File: src/rtl/spi_master_param.sv
// Parametrised SPI master: configurable width, SCK divider, CPOL/CPHA,
// bit order and one-hot active-low chip selects.
module spi_master_param #(
    parameter int DATA_W = 8,
    parameter int DIV_W  = 8,
    parameter int NUM_CS = 4,
    parameter int CS_W   = (NUM_CS > 1) ? $clog2(NUM_CS) : 1
) (
    input  logic              i_clk,
    input  logic              i_rst,
    input  logic              i_start,
    input  logic [DATA_W-1:0] i_tx_data,
    input  logic [CS_W-1:0]   i_cs_sel,
    input  logic              i_cpol,
    input  logic              i_cpha,
    input  logic              i_lsb_first,
    input  logic [DIV_W-1:0]  i_clk_div,
    input  logic              i_spi_miso,
    output logic [DATA_W-1:0] o_rx_data,
    output logic              o_done,
    output logic              o_busy,
    output logic              o_spi_sck,
    output logic              o_spi_mosi,
    output logic [NUM_CS-1:0] o_spi_cs_n
);

    localparam int EW = $clog2(2 * DATA_W + 1);
    localparam logic [EW-1:0] LAST_EDGE = EW'(2 * DATA_W);
    localparam logic [EW-1:0] FIRST_EDGE = EW'(1);

    typedef enum logic [1:0] {
        IDLE,
        LEAD,
        XFER,
        TRAIL
    } state_t;

    state_t state, state_n;

    logic              cfg_cpha;
    logic              cfg_lsb;
    logic [DIV_W-1:0]  cfg_div;
    logic [DIV_W-1:0]  cnt;
    logic [EW-1:0]     ecnt;
    logic [DATA_W-1:0] tx_sh;
    logic [DATA_W-1:0] rx_sh;

    logic              accept;
    logic              tog;
    logic              fin;
    logic              last;
    logic              lead;
    logic              smp;
    logic              drv;
    logic [EW-1:0]     edge_n;
    logic [NUM_CS-1:0] cs_dec;
    logic [DATA_W-1:0] rx_next;

    assign last    = (cnt == '0);
    assign edge_n  = ecnt + EW'(1);
    assign lead    = edge_n[0];
    assign smp     = tog && (cfg_cpha ? !lead : lead);
    assign drv     = tog && (cfg_cpha ? (lead && edge_n != FIRST_EDGE)
                                      : (!lead && edge_n != LAST_EDGE));
    assign rx_next = cfg_lsb ? {i_spi_miso, rx_sh[DATA_W-1:1]}
                             : {rx_sh[DATA_W-2:0], i_spi_miso};

    // Decode the requested slave; out-of-range indices select nobody
    always_comb begin
        cs_dec = '1;
        for (int i = 0; i < NUM_CS; i++) begin
            cs_dec[i] = (i_cs_sel != CS_W'(i));
        end
    end

    // State register
    always_ff @(posedge i_clk or negedge i_rst) begin
        if (!i_rst) begin
            state <= IDLE;
        end else begin
            state <= state_n;
        end
    end

    // Next state and per-cycle events from the half-period counter
    always_comb begin
        state_n = state;
        accept  = 1'b0;
        tog     = 1'b0;
        fin     = 1'b0;
        unique case (state)
            IDLE: begin
                if (i_start) begin
                    accept  = 1'b1;
                    state_n = LEAD;
                end
            end
            LEAD: begin
                if (last) begin
                    tog     = 1'b1;
                    state_n = XFER;
                end
            end
            XFER: begin
                if (last) begin
                    if (ecnt == LAST_EDGE) begin
                        state_n = TRAIL;
                    end else begin
                        tog = 1'b1;
                    end
                end
            end
            TRAIL: begin
                if (last) begin
                    fin     = 1'b1;
                    state_n = IDLE;
                end
            end
            default: state_n = IDLE;
        endcase
    end

    // Datapath: config latch, divider, SCK, shift registers and outputs
    always_ff @(posedge i_clk or negedge i_rst) begin
        if (!i_rst) begin
            cfg_cpha   <= 1'b0;
            cfg_lsb    <= 1'b0;
            cfg_div    <= '0;
            cnt        <= '0;
            ecnt       <= '0;
            tx_sh      <= '0;
            rx_sh      <= '0;
            o_rx_data  <= '0;
            o_done     <= 1'b0;
            o_busy     <= 1'b0;
            o_spi_sck  <= 1'b0;
            o_spi_mosi <= 1'b0;
            o_spi_cs_n <= '1;
        end else begin
            o_done <= 1'b0;
            if (state == IDLE) begin
                o_spi_sck  <= i_cpol;
                o_spi_mosi <= 1'b0;
            end
            if (accept) begin
                cfg_cpha   <= i_cpha;
                cfg_lsb    <= i_lsb_first;
                cfg_div    <= i_clk_div;
                cnt        <= i_clk_div;
                ecnt       <= '0;
                rx_sh      <= '0;
                o_busy     <= 1'b1;
                o_spi_cs_n <= cs_dec;
                o_spi_mosi <= i_lsb_first ? i_tx_data[0]
                                          : i_tx_data[DATA_W-1];
                tx_sh      <= i_lsb_first ? (i_tx_data >> 1)
                                          : (i_tx_data << 1);
            end else if (state != IDLE) begin
                cnt <= last ? cfg_div : cnt - DIV_W'(1);
            end
            if (tog) begin
                o_spi_sck <= ~o_spi_sck;
                ecnt      <= edge_n;
            end
            if (smp) begin
                rx_sh <= rx_next;
            end
            if (drv) begin
                o_spi_mosi <= cfg_lsb ? tx_sh[0] : tx_sh[DATA_W-1];
                tx_sh      <= cfg_lsb ? (tx_sh >> 1) : (tx_sh << 1);
            end
            if (fin) begin
                o_spi_cs_n <= '1;
                o_busy     <= 1'b0;
                o_done     <= 1'b1;
                o_rx_data  <= rx_sh;
                o_spi_mosi <= 1'b0;
            end
        end
    end

endmodule

File: config.mk
export PLATFORM = ihp-sg13g2
export DESIGN_NAME = spi_master_param
export DESIGN_NICKNAME = d
export VERILOG_FILES = /design/src/rtl/spi_master_param.sv
export SDC_FILE = /design/constraint.sdc
export NUM_CORES = 1
export LEC_CHECK = 0
export BUFFER_PORTS_ARGS = -buffer_cell sg13g2_buf_2
export CAP_MARGIN = 10
export CORE_ASPECT_RATIO = 1.4
export CORE_UTILIZATION = 37
export CTS_CLUSTER_DIAMETER = 40
export DETAILED_ROUTE_END_ITERATION = 10
export PLACE_DENSITY = 0.52
export SYNTH_ARGS = -nofsm -noshare
export SYNTH_HDL_FRONTEND = slang
export SYNTH_SLANG_ARGS = --single-unit
File: constraint.sdc
create_clock -name i_clk -period 2.5 [get_ports i_clk]
set_input_delay 0.5 -clock i_clk [delete_from_list [all_inputs] [get_ports i_clk]]
set_output_delay 0.5 -clock i_clk [all_outputs]
set_load 0.01 [all_outputs]
### Word-level counts from Yosys, hierarchy flattened

Cells that the tools add are included.

| storage, ports and cells | value |
|---|---|
| bits in registers | 57 |
| bits in latches | 0 |
| ROM bits | 0 |
| bits of input ports | 25 |
| logic and storage cells | 88 |
| memories | 0 |
| RAM bits | 0 |
| output and inout port bits | 16 |

| operators by class | value |
|---|---|
| bitwise logic cells | 1 |
| muxes and demuxes | 40 |
| $add $sub $neg | 2 |
| reductions and logical operators | 17 |
| equality and inequality tests | 14 |
| $mul | 0 |
| div/mod/pow operators | 0 |
| shift-type cells | 0 |
| $lt $le $gt $ge | 0 |

Operators with widths:

| operator | count |
|---|---|
| $mux W8 | 10 |
| $mux W1 | 19 |
| $reduce_bool A2 Y1 | 8 |
| $ne A2 B2 Y1 const B | 7 |
| $mux W2 | 5 |
| $mux W5 | 2 |
| $logic_not A8 Y1 | 1 |
| $mux W4 | 2 |
| $pmux W2 S4 | 1 |
| $sub A8 B1 Y8 const B | 1 |
| $add A5 B1 Y5 const B | 1 |
| $eq A5 B5 Y1 const B | 1 |
| $ne A5 B1 Y1 const B | 1 |
| $ne A5 B5 Y1 const B | 1 |
| $reduce_and A5 Y1 | 1 |
| $eq A2 B2 Y1 const B | 2 |
| $logic_and A1 B1 Y1 | 4 |
| $reduce_bool A4 Y1 | 1 |
| $eq A2 B1 Y1 const B | 1 |
| $logic_not A2 Y1 | 1 |
| $ne A2 B1 Y1 const B | 1 |
| $pmux W1 S2 | 1 |
| $logic_not A1 Y1 | 1 |
| $not A1 Y1 | 1 |

### Longest topological paths before layout

Gate-level depths: netlist of run 1.

| depth | value |
|---|---|
| word-level depth | 7 |
| mapped depth | 8 |

### Worst setup path after synthesis of run 1

Ideal clock, no wire load.

| timing path | value |
|---|---|
| kind | register to register |
| start point | reg cnt[0] |
| end point | reg tx_sh[1] |
| cell stages (with the launch flop) | 8 |
| slack | 1232 ps |
| period minus slack after synthesis | 1268 ps |
| library setup time | 118 ps |
| arrival time | 1150 ps |
| cell sequence | dfrbpq_1 nor4_2 and3_1 buf_8 nand3_1 nand2b_1 buf_4 mux2_1 |

| between the ends | value |
|---|---|
| word-level cells in the longest chain between the ends | 5 |
| elaborated cells on any way between the ends | 7 |
| classes of those cells | mux: 4; reduce/logical: 3 |

Ends and longest elaborated chain:

| element | RTL line | RTL |
|---|---|---|
| start, declared | 43 | `logic [DIV_W-1:0] cnt;` |
| start signal, assigned | 149 | `cnt <= i_clk_div;` |
| start signal, assigned | 159 | `cnt <= last ? cfg_div : cnt - DIV_W'(1);` |
| $logic_not A8 Y1 (*) | 59 | `assign last = (cnt == '0);` |
| $mux W1 (on tied branches) | 105, 99 |  |
| $pmux W1 S2 (*) | 91 | `unique case (state)` |
| $logic_and A1 B1 Y1 (*) | 63 | `assign drv = tog && (cfg_cpha ? (lead && edge_n != FIRST_EDGE)` |
| $mux W8 / $reduce_bool A2 Y1 (equally long branches) | n/a |  |
| end signal, assigned | 156 | `tx_sh <= i_lsb_first ? (i_tx_data >> 1)` |
| end signal, assigned | 170 | `tx_sh <= cfg_lsb ? (tx_sh >> 1) : (tx_sh << 1);` |
| end, declared | 45 | `logic [DATA_W-1:0] tx_sh;` |

Mark *: on every way between the ends. The rest lies on a longest branch, timed or not.
A chain may end at the register's enable or synchronous reset.

### Worst setup path in the final report of run 1

| timing path | value |
|---|---|
| start point | reg cnt[0] |
| end point | reg tx_sh[3] |

The elaborated chain is that of the path after synthesis.

==> out/metrics.yaml, run 1 <==
hpwl_um: 7201
finalSetupViolCount: 0
tap-cell-count: 0
drc_errors: 0
initial_utilization: 0.3797
io_buffers: 40
synthCells: 312
slowest_stage: "nand2b_1"
synth.avg_cell_area_um2: 17.32
core_area_mm2: 0.01423
cts_made_buffers: 17
synthTopCellsByCount: "dfrbpq_1, o21ai_1, nand2_1"
cts_setup_buffers: 0
wl_um: 9602
synth_top_cell_by_area: "dfrbpq_1"
hold_viol: 0
ir_drop_uv: 4040
ys_ff_latch: 57
cts_tree: "built"
syn_area_mm2: 0.005403
post-route-min-period_ps: 1617
viasPerCell: 6.073
ys_warn_count: 1
grt_pass1_wl_um: 15600
fin_ws_ps: 882.8
rsz0062_at_grt: "no"
ctsResizeCount: 0
dp.cells: 358
htree_levels: 4
violations: "max-fanout violations"
post_drt_wl_per_cell_um: 25.14
place.gp.congestion: 0.4829
grt_usage: 0.05784
slew_headroom: 0.8525
clkLatencyLatePin_ps: 290
antenna_left: 0
synth_most_common_cell: "dfrbpq_1"
max_stage_delay_ps: 320
cts_root_buf: "buf_8"
numClockSinks: 57
cts_hold_buf: 0
die_w_um: 137.1
critPathRequiredTime_ps: 2670
nets: 402
powerDensity_mw_per_mm2: 597.4
syn_nets: 337
first_pass_iters: 4
yosysSeqAreaShare: 0.5168
slew_viol_final: 0
critPathBufInv: 0
hold_path.class: "flip-flop to flip-flop"
power.leakage_nw: 522.5
tns_ps: 0
layout-drive-gt1-share: 0.1806
hold_ws_ps: 291.9
areaGrowthSynthToFinish_pct: 21.02
vias: 2320
num_rows: 37
drtIter0Drc: 87
layout.cells.non_filler: 382
worstMarginPinSlew_ps: 369.9
grt_start_max_net_pins: 17
ios: 41
synth_flop_cell: "dfrbpq_1"
antenna_cells: 0
cp_max_fo: 7
status: "complete, but fails checks"
final_core_util: 0.4595
drv_fanout: 1
path_cells: "nor4_2 -> and3_1 -> nand3_1 -> nand2b_1 -> mux2_1"
clk_pin_slew_ps: 30
worstPathArrival_ps: 1790
synth_cell_type_count: 33
gr-total-overflow: 0
antenna_found_initial: 0
crit_type: "flip-flop to flip-flop"
fmax_mhz: 618.4
skew_ps: 9.644
crit_family: "simple AND/OR/NAND/NOR gates"
die_area_mm2: 0.02441
endpoint_kind: "flip-flop"
cp-start-kind: "flip-flop"
synth_area_leaders: "dfrbpq_1, mux2_1, o21ai_1, a21oi_1, nand3_1"
fin_crit_sh: 0.6469
cts_buffer_depth: 2
maxCapViolCount: 0
grt_pass1_vias: 2438
dpl_worst_slack_ps: 797.8
synth_top_area_frac: 0.5168
fp.dieH_um: 178.0
==> cells by family after synthesis <==
| logic type | Yosys count | share of synthesized area |
|---|---|---|
| compound gates | 74 | 0.1323 |
| xor+xnor | 5 | 0.01343 |
| buf+inv | 36 | 0.05407 |
| flops | 57 | 0.5168 |
| mux | 28 | 0.09604 |
| simple gates | 112 | 0.1874 |
==> worst register-to-register path: cells and delay by family (launching register included) <==
| kind | cells | stage delay, ps |
|---|---|---|
| mux | 1 | 190 |
| simple gates | 4 | 1090 |
| flops | 1 | 220 |
==> per-layer routing <==
| metal | share of wire | track usage | routed length [um] | up-vias |
|---|---|---|---|---|
| Metal5 | 0 | 0 | 0 | - |
| Metal4 | 0.011 | 0 | 102 | 0 |
| Metal3 | 0.39 | 0.08158 | 3750 | 26 |
| Metal2 | 0.60 | 0.1612 | 5749 | 1028 |
| Metal1 | - | - | - | 1266 |
==> stage by stage <==
step | total power [mW] | instance area (um^2)
CTS | 3.935 | 6539
finish | 3.906 | 6539
global placement | 2.593 | 5752
detailed placement | 2.597 | 5752
global route | 4.100 | 6539
floorplan | 2.392 | 5403
==> layout make-up <==
| type | count | area (um^2) |
|---|---|---|
| Timing Repair Buffer | 65 | 546.1 |
| Clock inverter | 7 | 38.10 |
| Inverter | 17 | 94.35 |
| Clock buffer | 17 | 749.3 |
| Multi-Input combinational cell | 219 | 2319 |
| Sequential cell | 57 | 2792 |
| Fill cell | 857 | 7693 |
==> cells in the final DEF (no fill, tap or decap), drive strengths merged <==
cell and instances:
and2 15, buf 82, or2 3, o21ai 37, nor2b 8, mux2 28, or4 1, xor2 2
nor3 5, inv 24, nand2 26, a221oi 3, or3 1, xnor2 3, dfrbpq 57, and3 2
nand3 24, nand4 5, a21o 5, nand2b 7, a21oi 24, nor4 3, nand3b 1, a22oi 5
nor2 11
==> path summary, 6_finish.rpt <==
| kind | startpoint | endpoint | slack [ps] | cells after the start |
|---|---|---|---|---|
| min in group asynchronous | i_rst | ecnt[1]$_DFFE_PN0P_ | 460 | 1 |
| worst min-delay path | o_spi_cs_n[2]$_DFFE_PN1P_ | o_spi_cs_n[2]$_DFFE_PN1P_ | 290 | 2 |
| worst max register to register | cnt[0]$_DFFE_PN0P_ | tx_sh[3]$_DFFE_PN0P_ | 880 | 5 |
| worst min register to register | o_spi_cs_n[2]$_DFFE_PN1P_ | o_spi_cs_n[2]$_DFFE_PN1P_ | 290 | 2 |
| max in group asynchronous | i_rst | tx_sh[0]$_DFFE_PN0P_ | 1490 | 3 |
| worst max-delay path | cnt[0]$_DFFE_PN0P_ | tx_sh[3]$_DFFE_PN0P_ | 880 | 5 |
==> state kept, by name, indices dropped and copies added (netlist names) <==
| signal | cells |
|---|---|
| cfg_div | 8 |
| cnt | 8 |
| o_rx_data | 8 |
| rx_sh | 8 |
| tx_sh | 8 |
| ecnt | 5 |
| o_spi_cs_n | 4 |
| state | 2 |
| cfg_cpha | 1 |
| cfg_lsb | 1 |
| o_busy | 1 |
| o_done | 1 |
| o_spi_mosi | 1 |
| o_spi_sck | 1 |
==> where the power goes <==
part,switching [mW],internal [mW],total [mW]
Combinational,0.330,0.362,0.692
Clock,0.355,0.963,1.32
Sequential,0.188,1.71,1.90
Total,0.873,3.03,3.91
No activity file was read; power rests on OpenSTA's default activity.
==> run 2, diff against run 1 <==
--- a/config.mk
+++ b/config.mk
@@ -11,7 +11,7 @@
 export CORE_UTILIZATION = 37
 export CTS_CLUSTER_DIAMETER = 40
 export DETAILED_ROUTE_END_ITERATION = 10
-export PLACE_DENSITY = 0.52
+export PLACE_DENSITY = 0.54
 export SYNTH_ARGS = -nofsm -noshare
 export SYNTH_HDL_FRONTEND = slang
 export SYNTH_SLANG_ARGS = --single-unit
==> constraint.sdc (replaced) <==
create_clock -name i_clk -period 1.45 [get_ports i_clk]
set_input_delay 0.29 -clock i_clk [delete_from_list [all_inputs] [get_ports i_clk]]
set_output_delay 0.29 -clock i_clk [all_outputs]
set_load 0.01 [all_outputs]
==> out/metrics.yaml, run 2 (same netlist as run 1, synthesis figures left out) <==
fp.dieH_um: 178.0  # unchanged
numClockSinks: 57  # unchanged
fmax_mhz: 779.8  # +26%
cp_max_fo: 8  # +1
status: "complete, but fails checks"
io_buffers: 40  # unchanged
final_common_cell: "dfrbpq_1"
worstPathArrival_ps: 1450  # -340 ps
drv_fanout: 1  # unchanged
post-route-min-period_ps: 1282  # -334.9 ps
hold_ws_ps: 169.9  # -122.0 ps
grt_start_max_net_pins: 17  # unchanged
ir_drop_uv: 10570  # +160%
violations: "max-fanout violations"
post_drt_wl_per_cell_um: 24.29  # -3.4%
endpoint_kind: "flip-flop"
fin_crit_sh: 0.8843  # +0.2375
final_core_util: 0.4680  # +0.008542
skew_ps: 4.451  # -5.193 ps
layout-drive-gt1-share: 0.1970  # +0.01634
viasPerCell: 5.982  # -1.5%
first_pass_iters: 4  # unchanged
slew_viol_final: 0  # unchanged
power.leakage_nw: 517.3  # -1.0%
crit_type: "flip-flop to flip-flop"
maxCapViolCount: 0  # unchanged
grt_usage: 0.05953  # +0.001691
critPathRequiredTime_ps: 1620  # -1050 ps
vias: 2369  # +2.1%
drtIter0Drc: 165  # +90%
hold_path.class: "input port to flip-flop"
grt_pass1_vias: 2519  # +3.3%
core_area_mm2: 0.01423  # unchanged
cts_tree: "built"
hpwl_um: 7243  # +0.58%
die_area_mm2: 0.02441  # unchanged
rsz0062_at_grt: "no"
areaGrowthSynthToFinish_pct: 23.27
ios: 41  # unchanged
gr-total-overflow: 0  # unchanged
grt_pass1_wl_um: 15990  # +2.5%
antenna_left: 0  # unchanged
num_rows: 37  # unchanged
antenna_cells: 0  # unchanged
powerDensity_mw_per_mm2: 1014  # +70%
slew_headroom: 0.8925  # +0.03998
tap-cell-count: 0  # unchanged
antenna_found_initial: 0  # unchanged
tns_ps: 0  # unchanged
cp-start-kind: "flip-flop"
place.gp.congestion: 0.4790  # -0.81%
finalSetupViolCount: 0  # unchanged
die_w_um: 137.1  # unchanged
clkLatencyLatePin_ps: 290  # about the same
hold_viol: 0  # unchanged
initial_utilization: 0.3797  # unchanged
slowest_stage: "and3_2"
nets: 416  # +3.5%
drc_errors: 0  # unchanged
path_cells: "nor4_2 -> and3_2 -> nand4_1 -> buf_2 -> buf_1 -> nand3_1 -> o21ai_1"
max_stage_delay_ps: 230  # -90 ps
wl_um: 9620  # +0.19%
worstMarginPinSlew_ps: 269.7  # -100.2 ps
fillCellCount: 842  # -1.8%
total_power_mw: 6.753  # +73%
clk_pin_slew_ps: 30  # about the same
cts_buffer_depth: 2  # unchanged
htree_levels: 4  # unchanged
mostFrequentLayoutCells: "dfrbpq_1, buf_2, o21ai_1, buf_1, nand2_1"
cts_made_buffers: 17  # unchanged
cts_root_buf: "buf_8"
-- run 2: changes by cell type in the layout (fill, tap and decap cells not counted), sizes merged --
cell / delta
buf: +14
-- run 2: final timing paths --
kind | startpoint | to | slack [ps] | cells after the start
max | cnt[1]$_DFFE_PN0P_ | rx_sh[1]$_DFFE_PN0P_ | 170 | 7
min | i_clk_div[4] | cfg_div[4]$_DFFE_PN0P_ | 170 | 3
max reg2reg | cnt[1]$_DFFE_PN0P_ | rx_sh[1]$_DFFE_PN0P_ | 170 | 7
min reg2reg | cfg_div[6]$_DFFE_PN0P_ | cfg_div[6]$_DFFE_PN0P_ | 290 | 2
max in group asynchronous | i_rst | o_rx_data[6]$_DFFE_PN0P_ | 790 | 3
min in group asynchronous | i_rst | ecnt[1]$_DFFE_PN0P_ | 250 | 1
-- run 2: where the power goes --
part / internal (mW) / switching (mW)
registers: 2.94 / 0.291
logic: 0.641 / 0.607
clock network: 1.66 / 0.610
total: 5.25 / 1.51
-- run 2: final cells by class --
class | count | area, um^2 | area share
Clock buffer | 17 | 749.3 | 0.1125
Clock inverter | 7 | 38.10 | 0.005721
Inverter | 17 | 94.35 | 0.01417
Multi-Input combinational cell | 219 | 2319 | 0.3481
Sequential cell | 57 | 2792 | 0.4192
Timing Repair Buffer | 79 | 667.7 | 0.1002
-- run 2: routing by layer --
| layer | wire (um) | vias up | GRT usage | share of wire |
|---|---|---|---|---|
| Metal1 | - | 1299 | - | - |
| Metal2 | 5732 | 1049 | 0.1682 | 0.60 |
| Metal3 | 3797 | 21 | 0.08187 | 0.39 |
| Metal4 | 90 | 0 | 0.0005848 | 0.0094 |
| Metal5 | 0 | - | 0 | 0 |
-- run 2: critical path: cells and delay by family, from the launching register on --
kind / cells / cell delay (ps)
AND/OR/NAND/NOR: 4 / 620
buffers and inverters: 2 / 290
flip-flops: 1 / 200
AO/OA/AOI/OAI: 1 / 40
-- run 2: stage by stage --
step / setup slack, ps / cells / instance area [um^2]
after floorplan: 181.7 / 312 / 5403
after global placement: 160.1 / 371 / 5857
after detailed placement: 93.50 / 371 / 5857
after CTS: 79.23 / 395 / 6644
after global routing: 23.40 / 396 / 6661
final: 167.7 / 396 / 6661
-- run 2: repair_timing --
item	in CTS	in global routing
setup endpoints to repair	0	16
hold buffers	0	0
gates resized for setup	0	2
setup buffers	0	1
==> run 3, diff against run 2 <==
--- a/config.mk
+++ b/config.mk
@@ -8,10 +8,12 @@
 export BUFFER_PORTS_ARGS = -buffer_cell sg13g2_buf_2
 export CAP_MARGIN = 10
 export CORE_ASPECT_RATIO = 1.4
-export CORE_UTILIZATION = 37
+export CORE_MARGIN = 25
+export CORE_UTILIZATION = 52
 export CTS_CLUSTER_DIAMETER = 40
+export CTS_CLUSTER_SIZE = 5
 export DETAILED_ROUTE_END_ITERATION = 10
-export PLACE_DENSITY = 0.54
+export PLACE_DENSITY = 0.74
 export SYNTH_ARGS = -nofsm -noshare
 export SYNTH_HDL_FRONTEND = slang
 export SYNTH_SLANG_ARGS = --single-unit
==> out/metrics.yaml, run 3 (same netlist as run 1, synthesis figures left out) <==
antenna_cells: 0  # unchanged
grt_pass1_vias: 2420  # -3.9%
cp_max_fo: 7  # -1
hold_viol: 0  # unchanged
status: "complete, but fails checks"
r2r-end: "tx_sh[2]$_DFFE_PN0P_"
hold_path.class: "input port to flip-flop"
cp-start-kind: "flip-flop"
crit_type: "flip-flop to flip-flop"
nets: 417  # +0.24%
hold_start: "i_clk_div[4]"
use_metal4: 0  # -0.0005848
rsz0062_at_grt: "no"
p_clk_frac: 0.223  # -0.113
antenna_found_initial: 0  # unchanged
final_common_cell: "dfrbpq_1"
max_stage_delay_ps: 260  # +30 ps
ir_drop_uv: 6477  # -39%
grt_usage: 0.05994  # +0.0004098
ctsResizeCount: 0  # unchanged
tap-cell-count: 0  # unchanged
tns_ps: 0  # unchanged
reg2reg_from: "cnt[0]$_DFFE_PN0P_"
post_drt_wl_per_cell_um: 24.21  # -0.33%
areaGrowthSynthToFinish_pct: 17.19
layout-drive-gt1-share: 0.1889  # -0.008053
drv_fanout: 1  # unchanged
drtIter0Drc: 92  # -44%
htree_levels: 4  # unchanged
first_pass_iters: 4  # unchanged
fmax_mhz: 764.5  # -2.0%
viasPerCell: 6.123  # +2.4%
slew_viol_final: 0  # unchanged
die_w_um: 136.2  # -0.71%
maxCapViolCount: 0  # unchanged
endpoint_kind: "flip-flop"
numClockSinks: 57  # unchanged
endpoint: "tx_sh[2]$_DFFE_PN0P_"
vias: 2431  # +2.6%
grt_start_max_net_pins: 17  # unchanged
worstMarginPinSlew_ps: 283.7  # +14.03 ps
clkLatencyLatePin_ps: 330  # +40 ps
die_area_mm2: 0.02323  # -4.8%
reg2reg_slack_ps: 140  # -30 ps
path_cells: "nor4_2 -> and3_1 -> nand3_1 -> nand2b_1 -> mux2_1"
core_area_mm2: 0.01001  # -30%
ios: 41  # unchanged
comb_power_share: 0.215  # +0.030
powerDensity_mw_per_mm2: 913.8  # -9.9%
hpwl_um: 7395  # +2.1%
startpoint: "cnt[0]$_DFFE_PN0P_"
cts_root_buf: "buf_4"
wl_um: 9612  # about the same
place.gp.congestion: 0.4696  # -2.0%
mostFrequentLayoutCells: "dfrbpq_1, buf_2, o21ai_1, buf_1, nand2_1"
initial_utilization: 0.5397  # +0.1600
cts_tree: "built"
skew_ps: 3.861  # -0.5904 ps
io_buffers: 40  # unchanged
power_frac_seq: 0.561  # +0.082
num_rows: 31  # -16%
critPathRequiredTime_ps: 1660  # +40 ps
slew_headroom: 0.8869  # -0.005594
fin_crit_sh: 0.9021  # +0.01771
worstPathArrival_ps: 1520  # +70 ps
fp.dieH_um: 170.6  # -4.1%
power.leakage_nw: 265.5  # -49%
p_sw_mw: 1.358  # -9.9%
fin_ws_ps: 142.0  # -25.68 ps
drc_errors: 0  # unchanged
grt-busiest-layer: "Metal2"
gr-total-overflow: 0  # unchanged
post-route-min-period_ps: 1308  # +25.67 ps
cts_made_buffers: 17  # unchanged
use_metal3: 0.08113  # -0.0007354
cts_hold_buf: 0  # unchanged
cts_buffer_depth: 2  # unchanged
reg2regPathDepth: 5  # -2
finalSetupViolCount: 0  # unchanged
power.internal_mw: 4.428  # -16%
slowest_stage: "nand2b_1"
p_sw_frac: 0.2347  # +0.01157
clk_pin_slew_ps: 30  # about the same
grt_pass1_wl_um: 15260  # -4.5%
antenna_left: 0  # unchanged
dpl_worst_slack_ps: 79.72  # -13.78 ps
violations: "max-fanout violations"
metal2_usage: 0.1679  # -0.0003068
-- run 3: worst max-delay path: cells and delay by family, from the launching register on --
| family | cells | cell delay (ps) |
|---|---|---|
| flip-flops | 1 | 220 |
| multiplexers | 1 | 190 |
| AND/OR/NAND/NOR | 4 | 780 |
-- run 3: worst min-delay path by stage --
stage | to | cells after the start
after floorplan | cfg_div[6]$_DFFE_PN0P_ | 2
after global placement | cfg_div[6]$_DFFE_PN0P_ | 2
after detailed placement | cfg_div[6]$_DFFE_PN0P_ | 2
after global routing | cfg_div[4]$_DFFE_PN0P_ | 3
final | cfg_div[4]$_DFFE_PN0P_ | 3
after CTS | cfg_div[4]$_DFFE_PN0P_ | 3
-- run 3: what timing repair did --
action                                  CTS  global route
endpoints found under the setup margin    0            11
setup buffers                             0             3
endpoints found under the hold margin     0             0
-- run 3: power groups by stage --
stage               clock network (mW)  logic (mW)  registers [mW]
CTS                               1.32        1.25            3.25
finish                            1.29        1.25            3.25
floorplan                            0       0.958            3.17
global route                      1.38        1.39            3.31
global placement                     0        1.20            3.25
detailed placement                   0        1.23            3.27
-- run 3: routing by layer --
layer / up-vias / routed length [um]
Metal1: 1305 / -
Metal2: 1086 / 5748
Metal3: 40 / 3651
Metal4: 0 / 212
Metal5: - / 0
-- run 3: final cells by class --
cell class                 count  area, um^2
fill                         528        3680
sequential                    57        2792
multi-input combinational    219        2319
timing repair buffer          80       696.7
clock buffer                  17       391.9
inverter                      17       94.35
clock inverter                 7       38.10
-- run 3: stage by stage --
| step | utilization | instances | hold WS, ps | power (mW) | area (um^2) |
|---|---|---|---|---|---|
| after floorplan | - | 312 | 264.1 | 4.124 | 5403 |
| after global placement | 0.5866 | 370 | 275.0 | 4.452 | 5873 |
| after detailed placement | 0.5866 | 370 | 280.6 | 4.504 | 5873 |
| after CTS | 0.6296 | 394 | 117.8 | 5.821 | 6303 |
| after global routing | 0.6325 | 397 | 110.9 | 6.083 | 6332 |
| final | 0.6325 | 397 | 130.9 | 5.786 | 6332 |
